**config.mk**
```make
export PLATFORM = ihp-sg13g2
export DESIGN_NAME = window_dispatch_flat
export DESIGN_NICKNAME = d
export VERILOG_FILES = /design/src/rtl/conv_pkg.sv /design/src/rtl/window_dispatch_if.sv /design/src/rtl/rr_arbiter.sv /design/src/rtl/window_dispatch.sv /design/src/flat_wrapper.sv
export SDC_FILE = /design/constraint.sdc
export NUM_CORES = 1
export LEC_CHECK = 0
export ABC_AREA = 1
export ABC_CLOCK_PERIOD_IN_PS = 2050
export BUFFER_PORTS_ARGS = -buffer_cell sg13g2_buf_2
export CORE_ASPECT_RATIO = 0.7
export CORE_UTILIZATION = 50
export DETAILED_ROUTE_END_ITERATION = 8
export PLACE_DENSITY = 0.86
export SLEW_MARGIN = 20
export SYNTH_ARGS = -nofsm -noshare
export SYNTH_HDL_FRONTEND = slang
export SYNTH_SLANG_ARGS = --single-unit
```
**constraint.sdc**
```tcl
create_clock -name clk -period 2.05 [get_ports clk]
set_input_delay 0.205 -clock clk [delete_from_list [all_inputs] [get_ports clk]]
set_output_delay 0.205 -clock clk [all_outputs]
set_load 0.03 [all_outputs]
```
**src/rtl/conv_pkg.sv**
```systemverilog
// Shared conv-layer definitions: output geometry, window width and the
// frame-sequencing state encoding used by the conv-layer controllers.
package conv_pkg;

  typedef enum logic [1:0] {
    IDLE  = 2'd0,
    RUN   = 2'd1,
    DRAIN = 2'd2,
    DONE  = 2'd3
  } conv_state_e;

  // One output dimension of a stride-1 convolution.
  function automatic int out_dim(input int img, input int pad, input int k);
    return img + 2 * pad - k + 1;
  endfunction

  // Number of windows (output pixels) in one frame.
  function automatic int out_total(input int w, input int h, input int pad, input int k);
    return out_dim(w, pad, k) * out_dim(h, pad, k);
  endfunction

  // Bits in one packed KxK window across all channels.
  function automatic int win_width(input int dw, input int k, input int ch);
    return dw * k * k * ch;
  endfunction

endpackage

```
**src/rtl/window_dispatch_if.sv**
```systemverilog
// Window stream in from the line buffer and shared window bus out to the PEs.
// slave = dispatcher view, master = line buffer / PE array view.
interface window_dispatch_if #(
  parameter int WIN_W  = 216,
  parameter int NUM_PE = 2
);
  logic              win_valid;
  logic [WIN_W-1:0]  win_data;
  logic              win_ready;
  logic [NUM_PE-1:0] pe_ready;
  logic [NUM_PE-1:0] pe_valid;
  logic [WIN_W-1:0]  pe_data;
  logic [7:0]        pe_row;
  logic [7:0]        pe_col;

  modport slave (
    input  win_valid, win_data, pe_ready,
    output win_ready, pe_valid, pe_data, pe_row, pe_col
  );

  modport master (
    output win_valid, win_data, pe_ready,
    input  win_ready, pe_valid, pe_data, pe_row, pe_col
  );
endinterface

```
**src/rtl/rr_arbiter.sv**
```systemverilog
// Combinational round-robin arbiter: first requester at or above ptr, wrapping.
module rr_arbiter #(
  parameter int NUM_PE = 2,
  parameter int PTR_W  = (NUM_PE > 1) ? $clog2(NUM_PE) : 1
) (
  input  logic [NUM_PE-1:0] req,
  input  logic [PTR_W-1:0]  ptr,
  output logic [NUM_PE-1:0] grant,
  output logic              any_grant
);

  logic found;

  assign any_grant = |req;

  // Walk the ring by offset k from ptr; the first requester hit wins.
  always_comb begin
    grant = '0;
    found = 1'b0;
    for (int k = 0; k < NUM_PE; k++) begin
      for (int i = 0; i < NUM_PE; i++) begin
        if (!found && req[i] && (i == (int'(ptr) + k) % NUM_PE)) begin
          grant[i] = 1'b1;
          found    = 1'b1;
        end
      end
    end
  end

endmodule

```
**src/rtl/window_dispatch.sv**
```systemverilog
// Round-robin dispatcher of line-buffer windows to NUM_PE conv engines.
// Tags each window with its output (row, col), counts fired windows and
// sequences the frame IDLE -> RUN -> DRAIN -> DONE.
module window_dispatch
  import conv_pkg::*;
#(
  parameter int IMG_WIDTH   = 6,
  parameter int IMG_HEIGHT  = 6,
  parameter int CHANNELS    = 3,
  parameter int KERNEL_SIZE = 3,
  parameter int PADDING     = 1,
  parameter int DATA_WIDTH  = 8,
  parameter int NUM_PE      = 2
) (
  input  logic             clk,
  input  logic             rst_n,
  input  logic             start,
  window_dispatch_if.slave bus,
  output logic             busy,
  output logic             done,
  output logic [15:0]      win_count
);

  localparam int OUT_W = out_dim(IMG_WIDTH, PADDING, KERNEL_SIZE);
  localparam int OUT_H = out_dim(IMG_HEIGHT, PADDING, KERNEL_SIZE);
  localparam int WIN_W = win_width(DATA_WIDTH, KERNEL_SIZE, CHANNELS);
  localparam int PTR_W = (NUM_PE > 1) ? $clog2(NUM_PE) : 1;
  localparam logic [7:0] LAST_COL = 8'(OUT_W - 1);
  localparam logic [7:0] LAST_ROW = 8'(OUT_H - 1);

  // Single output register: window, its tag and the engine it was granted to.
  typedef struct packed {
    logic              vld;
    logic [NUM_PE-1:0] grant;
    logic [7:0]        row;
    logic [7:0]        col;
    logic [WIN_W-1:0]  data;
  } slot_t;

  conv_state_e       state, state_nxt;
  slot_t             slot;
  logic [7:0]        row_cnt, col_cnt;
  logic [PTR_W-1:0]  rr_ptr, rr_ptr_nxt;
  logic [NUM_PE-1:0] grant;
  logic              any_grant;
  logic              fire, accept, last_win, frame_start;

  rr_arbiter #(.NUM_PE(NUM_PE), .PTR_W(PTR_W)) u_arb (
    .req       (bus.pe_ready),
    .ptr       (rr_ptr),
    .grant     (grant),
    .any_grant (any_grant)
  );

  // Readiness is only looked at through the granted engine once the slot is full.
  assign fire        = slot.vld && |(slot.grant & bus.pe_ready);
  assign bus.win_ready = (state == RUN) && (!slot.vld || fire) && any_grant;
  assign accept      = bus.win_ready && bus.win_valid;
  assign last_win    = (row_cnt == LAST_ROW) && (col_cnt == LAST_COL);
  assign frame_start = (state == IDLE) && start;

  assign bus.pe_valid = slot.vld ? slot.grant : '0;
  assign bus.pe_data  = slot.data;
  assign bus.pe_row   = slot.row;
  assign bus.pe_col   = slot.col;
  assign busy         = (state == RUN) || (state == DRAIN);
  assign done         = (state == DONE);

  // Frame state register.
  always_ff @(posedge clk or negedge rst_n) begin
    if (!rst_n) state <= IDLE;
    else        state <= state_nxt;
  end

  // Frame sequencing; DRAIN ends on the cycle the last window leaves the slot.
  always_comb begin
    state_nxt = state;
    case (state)
      IDLE:    if (start) state_nxt = RUN;
      RUN:     if (accept && last_win) state_nxt = DRAIN;
      DRAIN:   if (!slot.vld || fire) state_nxt = DONE;
      DONE:    state_nxt = IDLE;
      default: state_nxt = IDLE;
    endcase
  end

  // Pointer moves to just past the engine that won this accept.
  always_comb begin
    rr_ptr_nxt = rr_ptr;
    for (int i = 0; i < NUM_PE; i++) begin
      if (grant[i]) rr_ptr_nxt = PTR_W'((i + 1) % NUM_PE);
    end
  end

  // Round-robin pointer survives across frames; only reset clears it.
  always_ff @(posedge clk or negedge rst_n) begin
    if (!rst_n)      rr_ptr <= '0;
    else if (accept) rr_ptr <= rr_ptr_nxt;
  end

  // Output coordinate of the next window to be accepted, row-major.
  always_ff @(posedge clk or negedge rst_n) begin
    if (!rst_n) begin
      row_cnt <= '0;
      col_cnt <= '0;
    end else if (frame_start) begin
      row_cnt <= '0;
      col_cnt <= '0;
    end else if (accept) begin
      if (col_cnt == LAST_COL) begin
        col_cnt <= '0;
        row_cnt <= row_cnt + 8'd1;
      end else begin
        col_cnt <= col_cnt + 8'd1;
      end
    end
  end

  // Output slot: load on accept (covers fire+accept), empty on a bare fire.
  always_ff @(posedge clk or negedge rst_n) begin
    if (!rst_n) begin
      slot <= '0;
    end else if (accept) begin
      slot.vld   <= 1'b1;
      slot.grant <= grant;
      slot.row   <= row_cnt;
      slot.col   <= col_cnt;
      slot.data  <= bus.win_data;
    end else if (fire) begin
      slot.vld <= 1'b0;
    end
  end

  // Saturating count of windows handed to engines this frame.
  always_ff @(posedge clk or negedge rst_n) begin
    if (!rst_n)                               win_count <= '0;
    else if (frame_start)                     win_count <= '0;
    else if (fire && win_count != 16'hFFFF)   win_count <= win_count + 16'd1;
  end

endmodule

```
**src/flat_wrapper.sv**
```systemverilog
// flat-port wrapper written by rule: the top's interface ports become plain ports
module window_dispatch_flat import conv_pkg::*;
#(
  parameter int IMG_WIDTH   = 6,
  parameter int IMG_HEIGHT  = 6,
  parameter int CHANNELS    = 3,
  parameter int KERNEL_SIZE = 3,
  parameter int PADDING     = 1,
  parameter int DATA_WIDTH  = 8,
  parameter int NUM_PE      = 2
)
  (clk, rst_n, start, busy, done, win_count, bus_win_valid, bus_win_data, bus_pe_ready, bus_win_ready, bus_pe_valid, bus_pe_data, bus_pe_row, bus_pe_col);
  window_dispatch_if #(.WIN_W((8 * 3 * 3 * 3)), .NUM_PE(NUM_PE)) bus_i ();
  input  logic clk;
  input  logic rst_n;
  input  logic start;
  output logic busy;
  output logic done;
  output logic [15:0] win_count;
  input wire logic [$bits(bus_i.win_valid)-1:0] bus_win_valid;
  input wire logic [$bits(bus_i.win_data)-1:0] bus_win_data;
  input wire logic [$bits(bus_i.pe_ready)-1:0] bus_pe_ready;
  output wire logic [$bits(bus_i.win_ready)-1:0] bus_win_ready;
  output wire logic [$bits(bus_i.pe_valid)-1:0] bus_pe_valid;
  output wire logic [$bits(bus_i.pe_data)-1:0] bus_pe_data;
  output wire logic [$bits(bus_i.pe_row)-1:0] bus_pe_row;
  output wire logic [$bits(bus_i.pe_col)-1:0] bus_pe_col;
  assign bus_i.win_valid = bus_win_valid;
  assign bus_i.win_data = bus_win_data;
  assign bus_i.pe_ready = bus_pe_ready;
  assign bus_win_ready = bus_i.win_ready;
  assign bus_pe_valid = bus_i.pe_valid;
  assign bus_pe_data = bus_i.pe_data;
  assign bus_pe_row = bus_i.pe_row;
  assign bus_pe_col = bus_i.pe_col;
  window_dispatch #(.IMG_WIDTH(IMG_WIDTH), .IMG_HEIGHT(IMG_HEIGHT), .CHANNELS(CHANNELS), .KERNEL_SIZE(KERNEL_SIZE), .PADDING(PADDING), .DATA_WIDTH(DATA_WIDTH), .NUM_PE(NUM_PE)) u_core (.clk(clk), .rst_n(rst_n), .start(start), .bus(bus_i), .busy(busy), .done(done), .win_count(win_count));
endmodule
```
After elaboration in Yosys (flattened, before gate mapping) --
Cells that the tools add are included.
Word-level totals: word-level logic and storage cells 83, output and inout port bits 253, register bits after elaboration 270, bits of input ports 222
Operators by class: bitwise operators 2, equal/unequal tests 10, reduce and logical (&&, ||, !) cells 34, add/sub/neg operators 4, mux-type cells 23
Operator list (count):
- 32-bit logical NOT | 2
- 8-bit 2-to-1 mux | 6
- 16-bit 2-to-1 mux | 2
- 16-bit by 1-bit adder with 16-bit output, second input constant | 1
- 8-bit by 1-bit adder with 8-bit output, second input constant | 2
- 8-bit by 3-bit == test with 1-bit output, second input constant | 2
- 16-bit inequality test, second input constant | 1
- 1-bit logical AND | 15
- 1-bit 2-to-1 mux | 10
- 2-bit nonzero test | 5
- 2-bit 2-to-1 mux | 4
- 2-bit one-hot mux with 4 select lines | 1
- 2-bit inequality test, second input constant | 3
- 2-bit == test, second input constant | 2
- 1-bit logical NOT | 4
- 2-bit AND reduction | 2
- 2-bit OR reduction | 2
- 3-bit AND reduction | 1
- 2-bit bitwise AND | 1
- 2-bit by 1-bit == test with 1-bit output, second input constant | 1
- 2-bit == test, first input constant | 1
- 2-bit logical NOT | 1
- 1-bit logical OR | 2
- 1-bit adder, second input constant | 1
- 1-bit bitwise AND, first input constant | 1

Depth between registers and ports, before layout --
Gate-level depths: netlist (run 1).
depth in word-level cells 17, mapped depth 15, depth with buffers taken out 14

Hierarchy --
From an unflattened synthesis (run 1), not the netlist that was laid out.
Unflattened totals: cell total of the unflattened synthesis 1010, area total of the unflattened synthesis 21213.9 um^2
Modules (own cells, without submodules):
- window_dispatch | seq. area each 13227.0 um^2, cells an instance 1004, times used 1, area each 21159.5 um^2
- rr_arbiter | seq. area each 0.0 um^2, cells an instance 6, times used 1, area each 54.4 um^2

Least setup slack after synthesis (run 1) --
No wires, ideal clock.
path type flip-flop to flip-flop, from reg u_core.slot[234] (netlist name), to reg u_core.slot (netlist bit u_core.bus.pe_data[100]), clock period less this slack 1781 ps, setup slack 269 ps, stages on the path, launching flop included 13, required time 1932 ps, data arrival time 1663 ps, library setup time 118 ps, path buffers 4, cells stage by stage dfrbpq_1 nand2_1 inv_1 nand2_1 nand2_1 buf_2 inv_1 a21oi_1 nand2_1 buf_1 buf_2 buf_1 mux2_1
Between the ends: longest elaborated chain between the ends 5, elaborated cells between the ends (all ways) 6, those cells by class reduce/logical: 6
Ends and longest elaborated chain:
- start, declared | line window_dispatch.sv:41 | slot_t slot;
- 1-bit logical NOT / 1-bit logical AND (equally long branches) | line window_dispatch.sv:57, window_dispatch.sv:56
- 1-bit logical OR * | line window_dispatch.sv:57 | assign bus.win_ready = (state == RUN) && (!slot.vld || fire) && any_grant;
- 1-bit logical AND * (2 in series) | line window_dispatch.sv:57
- named net bus_win_ready | line flat_wrapper.sv:23 | output wire logic [$bits(bus_i.win_ready)-1:0] bus_win_ready;
- 1-bit logical AND * | line window_dispatch.sv:58 | assign accept = bus.win_ready && bus.win_valid;
The timed path passes the listed nets; every way through them passes the cells marked *. A chain may end at the register's enable or synchronous reset.

Worst setup path after layout (run 1) --
from reg u_core.win_count[0], to reg u_core.win_count[7]
Between the ends: longest elaborated chain between the ends 3, elaborated cells between the ends (all ways) 6, those cells by class add/sub: 1; eq/ne: 1; mux: 2; reduce/logical: 2
Ends and longest elaborated chain:
- start, declared | line window_dispatch.sv:21 | output logic [15:0] win_count
- start signal, assigned | line window_dispatch.sv:138 | else if (fire && win_count != 16'hFFFF) win_count <= win_count + 16'd1;
- 16-bit by 1-bit adder with 16-bit output / 16-bit inequality test (equally long branches) | line window_dispatch.sv:138
- 16-bit 2-to-1 mux / 1-bit logical AND (equally long branches) | line window_dispatch.sv:138
- 16-bit 2-to-1 mux / 2-bit nonzero test (equally long branches)
Several ways; a longest one is shown, not always the timed one. The select of a mux whose other input is x is not followed.

==> results of run 1 <==
## critical path, stage by stage, from the launching register on
cell	delay, ns
sg13g2_dfrbpq_1	0.24
sg13g2_nand2_2	0.09
sg13g2_nor3_2	0.14
sg13g2_nand4_1	0.21
sg13g2_nor3_2	0.13
sg13g2_nand4_1	0.12
sg13g2_buf_2	0.12
sg13g2_nor3_2	0.11
sg13g2_nand3_1	0.13
sg13g2_buf_1	0.15
sg13g2_buf_1	0.15
sg13g2_nand2_1	0.07
sg13g2_nand2_1	0.06
sg13g2_a21oi_1	0.06
## flip-flops by register name, summed over array words and instances (netlist names)
register	count
u_core.bus.pe_row	8
u_core.slot	3
u_core.win_count	16
u_core.rr_ptr	1
u_core.bus.pe_col	8
u_core.bus.pe_data	216
u_core.state	2
u_core.col_cnt	8
u_core.row_cnt	8
## area by class of cell
type | instances | area (sq um) | share of cell area [%]
Inverter | 47 | 257.6 | 0.9784
Clock inverter | 1 | 7.258 | 0.02756
Clock buffer | 49 | 2027 | 7.696
Timing Repair Buffer | 579 | 5118 | 19.44
Sequential cell | 270 | 13230 | 50.23
Multi-Input combinational cell | 415 | 5697 | 21.63
## path summary, 6_finish.rpt
| check | from | endpoint | slack, ns | cells past startpoint |
|---|---|---|---|---|
| max in group asynchronous | rst_n | u_core.bus.pe_data[146]$_DFFE_PN0P_ | 1.15 | 4 |
| min in group asynchronous | rst_n | u_core.bus.pe_data[172]$_DFFE_PN0P_ | 0.22 | 1 |
| worst max register to register | u_core.win_count[0]$_DFFE_PN0P_ | u_core.win_count[7]$_DFFE_PN0P_ | 0.13 | 13 |
| worst min register to register | u_core.slot[232]$_DFFE_PN0P_ | u_core.slot[232]$_DFFE_PN0P_ | 0.29 | 2 |
| worst max-delay path | u_core.win_count[0]$_DFFE_PN0P_ | u_core.win_count[7]$_DFFE_PN0P_ | 0.13 | 13 |
| worst min-delay path | bus_win_data[113] | u_core.bus.pe_data[113]$_DFFE_PN0P_ | 0.1 | 2 |
## cell families (layout without fill, tap and decap cells)
group                  count (synthesis)  count (layout)  synth area share, %
XOR/XNOR                               6               6               0.4116
flip-flops                           270             270                62.52
multiplexers                         218             218                18.69
AO/OA/AOI/OAI                         45              45                2.084
buffers and inverters                315             676                10.56
AND/OR/NAND/NOR                      146             146                5.737
## power by group through the flow
stage | Combinational, mW | Clock (mW) | Sequential (mW)
2_1_floorplan | 5.13 | 0 | 10.9
3_3_place_gp | 6.68 | 0 | 11.2
3_5_place_dp | 6.78 | 0 | 11.2
4_1_cts | 6.81 | 4.72 | 11.2
5_1_grt | 7.11 | 4.91 | 11.4
6_report | 6.78 | 4.69 | 11.2
## per-layer routing
layer,part of all wire (%),GRT usage (%),vias to the layer above
Metal1,-,-,4033
Metal2,54,25.34,3779
Metal3,45,16.69,75
Metal4,1.3,0,0
Metal5,0,0,-
## layout by cell type (no fill, tap or decap), drive strengths merged, types with 9 or more instances in the layout
cell	synthesis	routed
a21oi	16	16
o21ai	22	22
inv	47	48
dfrbpq	270	270
nand2	63	63
nor2	31	31
mux2	218	218
nand4	9	9
buf	268	628
nand3	17	17
nor3	17	17
## repair_timing
action / 4_1_cts / 5_1_grt
setup buffers: 0 / 3
endpoints found under the hold margin: 0 / 0
setup endpoints to repair: 0 / 10
==> impl_metrics.toml, run 1 <==
[pwr]
sequentialPowerShare_pct = 49.4
switchingPower_mw = 6.320
p_per_area_nw_per_um2 = 861.5
power.combinational.fraction_pct = 29.9
clkPwrFrac_pct = 20.7
power.static_leakage_nw = 1206
design_power_total_mw = 22.69
vdd.ir_drop.worst_uv = 11690
cell_internal_pwr_mw = 16.37
power.switching_fraction_pct = 27.86

[sta]
layout_skew_ns = 0.007188
post-route-period-util_pct = 93.88
number_of_max_fanout_violations_in_the_final_report = 0
transition_at_the_pin_with_the_smallest_max_transition_slack_ns = 0.2675
finalWorstPathRequiredPeriod_ns = 1.924
timing.final.setup_violations = 0
fin_hold_ws_ns = 0.09820
timing.fmax_mhz = 519.6
final.setup.worst_slack_ns = 0.1255
final-max-slew-violation-count = 0
report.final.hold_viol_count = 0
slew_headroom_pct = 89.33
fin_setup_tns_ns = 0

[global_routing]
grtUsageTotal_pct = 10.26
largest_net_degree_at_the_start_of_global_routing = 9
gr-total-overflow = 0
grt_pass1_wl_um = 68370
via_count_of_the_first_global_routing_pass = 8648
antenna_found_initial = 0

[clock_network]
tritoncts_clock_tree = "built"
cts.clk_slew.worst_paths_ns = 0.03
clock_tree.root_cell = "sg13g2_buf_8"
clock_latency_ns = 0.30
clock_tree.htree_level_count = 3
maximum_root_to_sink_buffer_count = 3
hold_buffers = 0
clock-sinks = 270
cts_made_buffers = 43
cts-resized-gates = 0

[setup_path]
startpoint_type = "flop"
critPathCaptureType = "flop"
critical_path_required_ns = 2.22
worst_ep_arrival_time_ns = 2.10
worst-setup-path-type = "flop to flop"
crit_fanout = 6

[route]
detail_route.wirelength_um = 47220
final_antenna_net_count = 0
detailroute.via_count = 7887
wirelength_metal2_um = 25510
firstDrtPassIters = 4
wire_per_inst_um = 34.69
avgViaCountPerCell = 5.795
post-route-drc-count = 0
metal3WireLength_um = 21090
wl_metal4_um = 613
initialDrtViolationCount = 338

[placement]
dp_worst_setup_slack_ns = 0.08728
post-place-cells = 1308
globalplace.congestion = 0.6170
dpl_cell_area_sq_um = 24280
port_buffers = 474
estimated_wirelength_of_the_detail_placed_design_um = 38680

[finish]
antenna-diode-count = 0
post_route_standard_cell_area_excluding_fillers_sq_um = 26330
final.fill_count = 1877
finish.cell_count_without_fillers = 1361
area.growth.synth_to_final_pct = 24.47
post-route-util_pct = 63.12
layout-drive-gt1-share_pct = 40.04
final_nets = 1578

[yosys]
synth.avg_cell_area_sq_um = 21.16
synth_top_flop_cell = "sg13g2_dfrbpq_1"
yosys_warnings = 1
synth_area_leaders = "sg13g2_dfrbpq_1 (63%), sg13g2_mux2_1 (19%), sg13g2_buf_1 (9.0%)"
synthesis.area_sq_um = 21160
instance_count_of_the_mapped_netlist = 1000
yosys.area.top_type = "sg13g2_dfrbpq_1"
yosys.area.top_type_share_pct = 62.52
synth_common_cells = "sg13g2_dfrbpq_1 (270), sg13g2_buf_1 (262), sg13g2_mux2_1 (218), sg13g2_nand2_1 (61), sg13g2_inv_1 (46)"
synth_fp_nets = 1222
number_of_distinct_library_cells_after_synthesis = 26
synth_most_common_cell = "sg13g2_dfrbpq_1"
ys_seq_area_share_pct = 62.52
synth.ff_latch_count = 270

[job]
drv.max_cap_violation_count = 0

[floorplan]
coreArea_sq_um = 41720
die_width_um = 280.9
std_cell_rows = 45
dieArea_sq_um = 58170
tap_cells = 0
start_util_pct = 50.71
io_pins = 475
floorplan.die.height_um = 207.1

[run_status]
status = "completed"

[hold_path]
holdCritPathClass = "primary input to flop"
Power figures use the tool's default switching activity.
==> run 2: changes to the inputs <==
- RECOVER_POWER: unset -> 25
==> impl_metrics.toml, run 2 (synthesized netlist as in run 1, its figures left out) <==
[run_status]
status = "completed"

[clock_network]
tritoncts_clock_tree = "built"
cts_made_buffers = 43
clock_tree.htree_level_count = 3
clock-sinks = 270
maximum_root_to_sink_buffer_count = 3
cts-resized-gates = 0
clock_latency_ns = 0.30
clock_tree.root_cell = "sg13g2_buf_8"
cts.clk_slew.worst_paths_ns = 0.03

[finish]
final-seq-area_sq_um = 13230
final_nets = 1578
final.fill_count = 1884
number_of_flip_flops_under_the_largest_register_name = 216
antenna-diode-count = 0
layout-drive-gt1-share_pct = 39.60
mostFrequentLayoutCell = "sg13g2_buf_2"
mostFrequentLayoutCells = "sg13g2_buf_2 (482), sg13g2_dfrbpq_1 (270), sg13g2_mux2_1 (218)"
area.growth.synth_to_final_pct = 24.35
post_route_standard_cell_area_excluding_fillers_sq_um = 26310
multi_input_comb_area_sq_um = 5697

[route]
firstDrtPassIters = 4
highest_layer = "Metal4"
wirelength_metal2_um = 25820
wl_metal4_um = 350
avgViaCountPerCell = 5.807
metal3WireLength_um = 21100
detail_route.wirelength_um = 47270
post-route-drc-count = 0
final_antenna_net_count = 0
detailroute.via_count = 7903
initialDrtViolationCount = 324
wire_per_inst_um = 34.73

[floorplan]
floorplan.die.height_um = 207.1
std_cell_rows = 45
die_width_um = 280.9
start_util_pct = 50.71
dieArea_sq_um = 58170
io_pins = 475
tap_cells = 0
coreArea_sq_um = 41720

[pwr]
power.static_leakage_nw = 1206
vdd.ir_drop.worst_uv = 11690
p_per_area_nw_per_um2 = 862.5

[placement]
globalplace.congestion = 0.6170
dpl_cell_area_sq_um = 24280
dp_worst_setup_slack_ns = 0.08728
port_buffers = 474
estimated_wirelength_of_the_detail_placed_design_um = 38680

[global_routing]
grtUsageTotal_pct = 10.26
largest_net_degree_at_the_start_of_global_routing = 9
via_count_of_the_first_global_routing_pass = 8648
antenna_found_initial = 0
gr-total-overflow = 0
grt_pass1_wl_um = 68370

[hold_path]
worst_min_delay_path_startpoint = "bus_win_data[113]"
timing.hold.worst_path_depth = 2
worstHoldEndpoint = "u_core.bus.pe_data[113]$_DFFE_PN0P_"
holdCritPathClass = "primary input to flop"

[setup_path]
regToRegEndpoint = "u_core.win_count[7]$_DFFE_PN0P_"
worst-setup-path-type = "flop to flop"
startpoint_type = "flop"
r2r-start = "u_core.win_count[0]$_DFFE_PN0P_"
worst_ep_arrival_time_ns = 2.10
critical_path_required_ns = 2.22
critPathCaptureType = "flop"
worstRegToRegCells = 13
r2r_slack_ns = 0.13
crit_fanout = 6

[sta]
fin_hold_ws_ns = 0.09819
report.final.hold_viol_count = 0
final-max-slew-violation-count = 0
timing.final.setup_violations = 0
number_of_max_fanout_violations_in_the_final_report = 0
final.setup.worst_slack_ns = 0.1255
layout_skew_ns = 0.007190
finalWorstPathRequiredPeriod_ns = 1.925
timing.fmax_mhz = 519.6
transition_at_the_pin_with_the_smallest_max_transition_slack_ns = 0.2891
post-route-period-util_pct = 93.88
slew_headroom_pct = 88.47

[job]
drv.max_cap_violation_count = 0
[run 2: layout make-up]
cell class                      count  share of cell area, %
Clock buffer                       49                  7.703
Clock inverter                      1                0.02759
Inverter                           47                 0.9793
Multi-Input combinational cell    415                  21.66
Sequential cell                   270                  50.28
Timing Repair Buffer              579                  19.36
[run 2: how the worst max path moves through the flow]
stage / startpoint / to / slack, ns
after floorplan: u_core.slot[234]$_DFFE_PN0P_ / u_core.bus.pe_data[100]$_DFFE_PN0P_ / 0.27
after global placement: u_core.win_count[0]$_DFFE_PN0P_ / u_core.win_count[7]$_DFFE_PN0P_ / 0.27
after detailed placement: u_core.win_count[0]$_DFFE_PN0P_ / u_core.win_count[7]$_DFFE_PN0P_ / 0.09
after CTS: u_core.win_count[0]$_DFFE_PN0P_ / u_core.win_count[7]$_DFFE_PN0P_ / 0.07
after global routing: u_core.win_count[0]$_DFFE_PN0P_ / u_core.win_count[7]$_DFFE_PN0P_ / -0.04
final: u_core.win_count[0]$_DFFE_PN0P_ / u_core.win_count[7]$_DFFE_PN0P_ / 0.13
[run 2: layer usage]
metal | GRT usage (%) | vias up
Metal1 | - | 4034
Metal2 | 25.34 | 3807
Metal3 | 16.69 | 62
Metal4 | 0 | 0
Metal5 | 0 | -
[run 2: what timing repair did]
action	CTS	global route
setup buffers	0	3
endpoints found under the setup margin	0	10
hold buffers	0	0
[run 2: per-stage QoR]
| step | power [mW] | instances | utilization [%] | TNS, ns |
|---|---|---|---|---|
| 2_1_floorplan | 16.04 | 1000 | - | 0 |
| 3_3_place_gp | 17.86 | 1308 | 58.19 | 0 |
| 3_5_place_dp | 18.03 | 1308 | 58.19 | 0 |
| 4_1_cts | 22.77 | 1358 | 63.06 | 0 |
| 5_1_grt | 23.41 | 1361 | 63.06 | -0.1156 |
| 6_report | 22.69 | 1361 | 63.06 | 0 |
[run 2: worst max-delay path: stages (launching register included)]
cell and delay (ns):
sg13g2_dfrbpq_1 0.24, sg13g2_nand2_2 0.09, sg13g2_nor3_2 0.14, sg13g2_nand4_1 0.21, sg13g2_nor3_2 0.13, sg13g2_nand4_1 0.12
sg13g2_buf_2 0.12, sg13g2_nor3_2 0.11, sg13g2_nand3_1 0.13, sg13g2_buf_1 0.15, sg13g2_buf_1 0.15, sg13g2_nand2_1 0.07
sg13g2_nand2_1 0.06, sg13g2_a21oi_1 0.06
[run 2: power by group]
| part | total, mW | switching [mW] | internal, mW |
|---|---|---|---|
| Combinational | 6.78 | 3.94 | 2.84 |
| Sequential | 11.2 | 0.843 | 10.4 |
| Clock | 4.69 | 1.55 | 3.15 |
| Total | 22.7 | 6.33 | 16.4 |
==> run 3: changes to the inputs <==
- MAX_ROUTING_LAYER: unset -> Metal4
==> impl_metrics.toml, run 3 (synthesized netlist as in run 1, its figures left out) <==
[run_status]
status = "completed"

[route]
post-route-drc-count = 0
firstDrtPassIters = 4
detail_route.wirelength_um = 47290
final_antenna_net_count = 0
wire_per_inst_um = 34.75
initialDrtViolationCount = 338
detailroute.via_count = 7890
avgViaCountPerCell = 5.797

[placement]
globalplace.congestion = 0.7780
dpl_cell_area_sq_um = 24280
port_buffers = 474
estimated_wirelength_of_the_detail_placed_design_um = 38680
dp_worst_setup_slack_ns = 0.08728

[floorplan]
die_width_um = 280.9
tap_cells = 0
start_util_pct = 50.71
coreArea_sq_um = 41720
io_pins = 475
dieArea_sq_um = 58170
floorplan.die.height_um = 207.1
std_cell_rows = 45

[finish]
mostFrequentLayoutCells = "sg13g2_buf_2 (482), sg13g2_dfrbpq_1 (270), sg13g2_mux2_1 (218)"
post_route_standard_cell_area_excluding_fillers_sq_um = 26310
number_of_flip_flops_under_the_largest_register_name = 216
mostFrequentLayoutCell = "sg13g2_buf_2"
final.fill_count = 1884
antenna-diode-count = 0
area.growth.synth_to_final_pct = 24.35
final_nets = 1578
layout-drive-gt1-share_pct = 39.60

[sta]
slew_headroom_pct = 88.02
post-route-period-util_pct = 93.87
final-max-slew-violation-count = 0
transition_at_the_pin_with_the_smallest_max_transition_slack_ns = 0.3003
timing.final.setup_violations = 0
number_of_max_fanout_violations_in_the_final_report = 0
fin_hold_ws_ns = 0.09713
timing.fmax_mhz = 519.7
final.setup.worst_slack_ns = 0.1258
finalWorstPathRequiredPeriod_ns = 1.924
layout_skew_ns = 0.006676
report.final.hold_viol_count = 0

[setup_path]
cpMostUsedCell = "sg13g2_nor3_2"
worstRegToRegCells = 13
critical_path_depth = 13
worst-setup-path-type = "flop to flop"
critical_path_required_ns = 2.22
worst_stage_delay_on_the_critical_path_ns = 0.24
startpoint_type = "flop"
worst_ep_arrival_time_ns = 2.10
crit_fanout = 6
crit_path_top_delay_cell = "sg13g2_dfrbpq_1"
worst-path-buf-inv = 3
timing.critical_path.cells = "nand2_2 -> nor3_2 -> nand4_1 -> nor3_2 -> nand4_1 -> buf_2 -> nor3_2 -> nand3_1 -> buf_1 -> buf_1 -> nand2_1 -> nand2_1 -> a21oi_1"
critPathCaptureType = "flop"
cpLargestDelayFamily = "simple AND/OR/NAND/NOR gates"

[clock_network]
cts_made_buffers = 43
clock_tree.htree_level_count = 3
cts_setup_buffers = 0
clock_latency_ns = 0.30
tritoncts_clock_tree = "built"
cts.clk_slew.worst_paths_ns = 0.03
hold_buffers = 0
clock-sinks = 270
clock_tree.root_cell = "sg13g2_buf_8"
maximum_root_to_sink_buffer_count = 3
cts-resized-gates = 0

[pwr]
power.static_leakage_nw = 1206
p_per_area_nw_per_um2 = 862.2
design_power_total_mw = 22.68
vdd.ir_drop.worst_uv = 11610

[hold_path]
timing.hold.worst_path_depth = 2
holdCritPathClass = "primary input to flop"

[global_routing]
largest_net_degree_at_the_start_of_global_routing = 9
via_count_of_the_first_global_routing_pass = 8708
grtUsageTotal_pct = 14.27
antenna_found_initial = 0
gr-total-overflow = 0
grt_pass1_wl_um = 68560

[job]
drv.max_cap_violation_count = 0
[run 3: worst reg2reg max path, delay by kind of cell, from the launching register on]
family,cells,stage delay (ns)
DFF,1,0.24
buffers and inverters,3,0.42
and+or+nand+nor,9,1.08
AOI/OAI and AO/OA,1,0.06
[run 3: layer usage]
metal,global-route usage (%),wire length [um],vias up
Metal1,-,-,4034
Metal2,25.31,25880,3786
Metal3,16.72,21070,70
Metal4,0,343,0
Metal5,-,0,-
[run 3: cell type report]
| class | instances | area (sq um) | share of cell area (%) |
|---|---|---|---|
| sequential | 270 | 13230 | 50.28 |
| multi-input combinational | 415 | 5697 | 21.66 |
| timing repair buffer | 579 | 5093 | 19.36 |
| clock buffer | 49 | 2027 | 7.703 |
| inverter | 47 | 257.6 | 0.9793 |
| clock inverter | 1 | 7.258 | 0.02759 |
[run 3: through the flow]
step                util [%]  instances  TNS, ns
floorplan                  -       1000        0
global placement       58.19       1308        0
detailed placement     58.19       1308        0
CTS                    63.06       1358        0
global route           63.06       1361  -0.1127
finish                 63.06       1361        0
[run 3: path summary, 6_finish.rpt]
kind	slack, ns	end	from
setup / recovery	0.13	u_core.win_count[7]$_DFFE_PN0P_	u_core.win_count[0]$_DFFE_PN0P_
hold reg to reg	0.29	u_core.bus.pe_row[0]$_DFFE_PN0P_	u_core.bus.pe_row[0]$_DFFE_PN0P_
min in group asynchronous	0.34	u_core.bus.pe_data[172]$_DFFE_PN0P_	rst_n
hold / removal	0.1	u_core.bus.pe_data[113]$_DFFE_PN0P_	bus_win_data[113]
setup reg to reg	0.13	u_core.win_count[7]$_DFFE_PN0P_	u_core.win_count[0]$_DFFE_PN0P_
max in group asynchronous	0.90	u_core.win_count[1]$_DFFE_PN0P_	rst_n
[run 3: report_power, final]
part | internal (mW) | total (mW) | switching, mW
Combinational | 2.84 | 6.77 | 3.93
Clock | 3.15 | 4.70 | 1.55
Sequential | 10.4 | 11.2 | 0.840
Total | 16.4 | 22.7 | 6.32
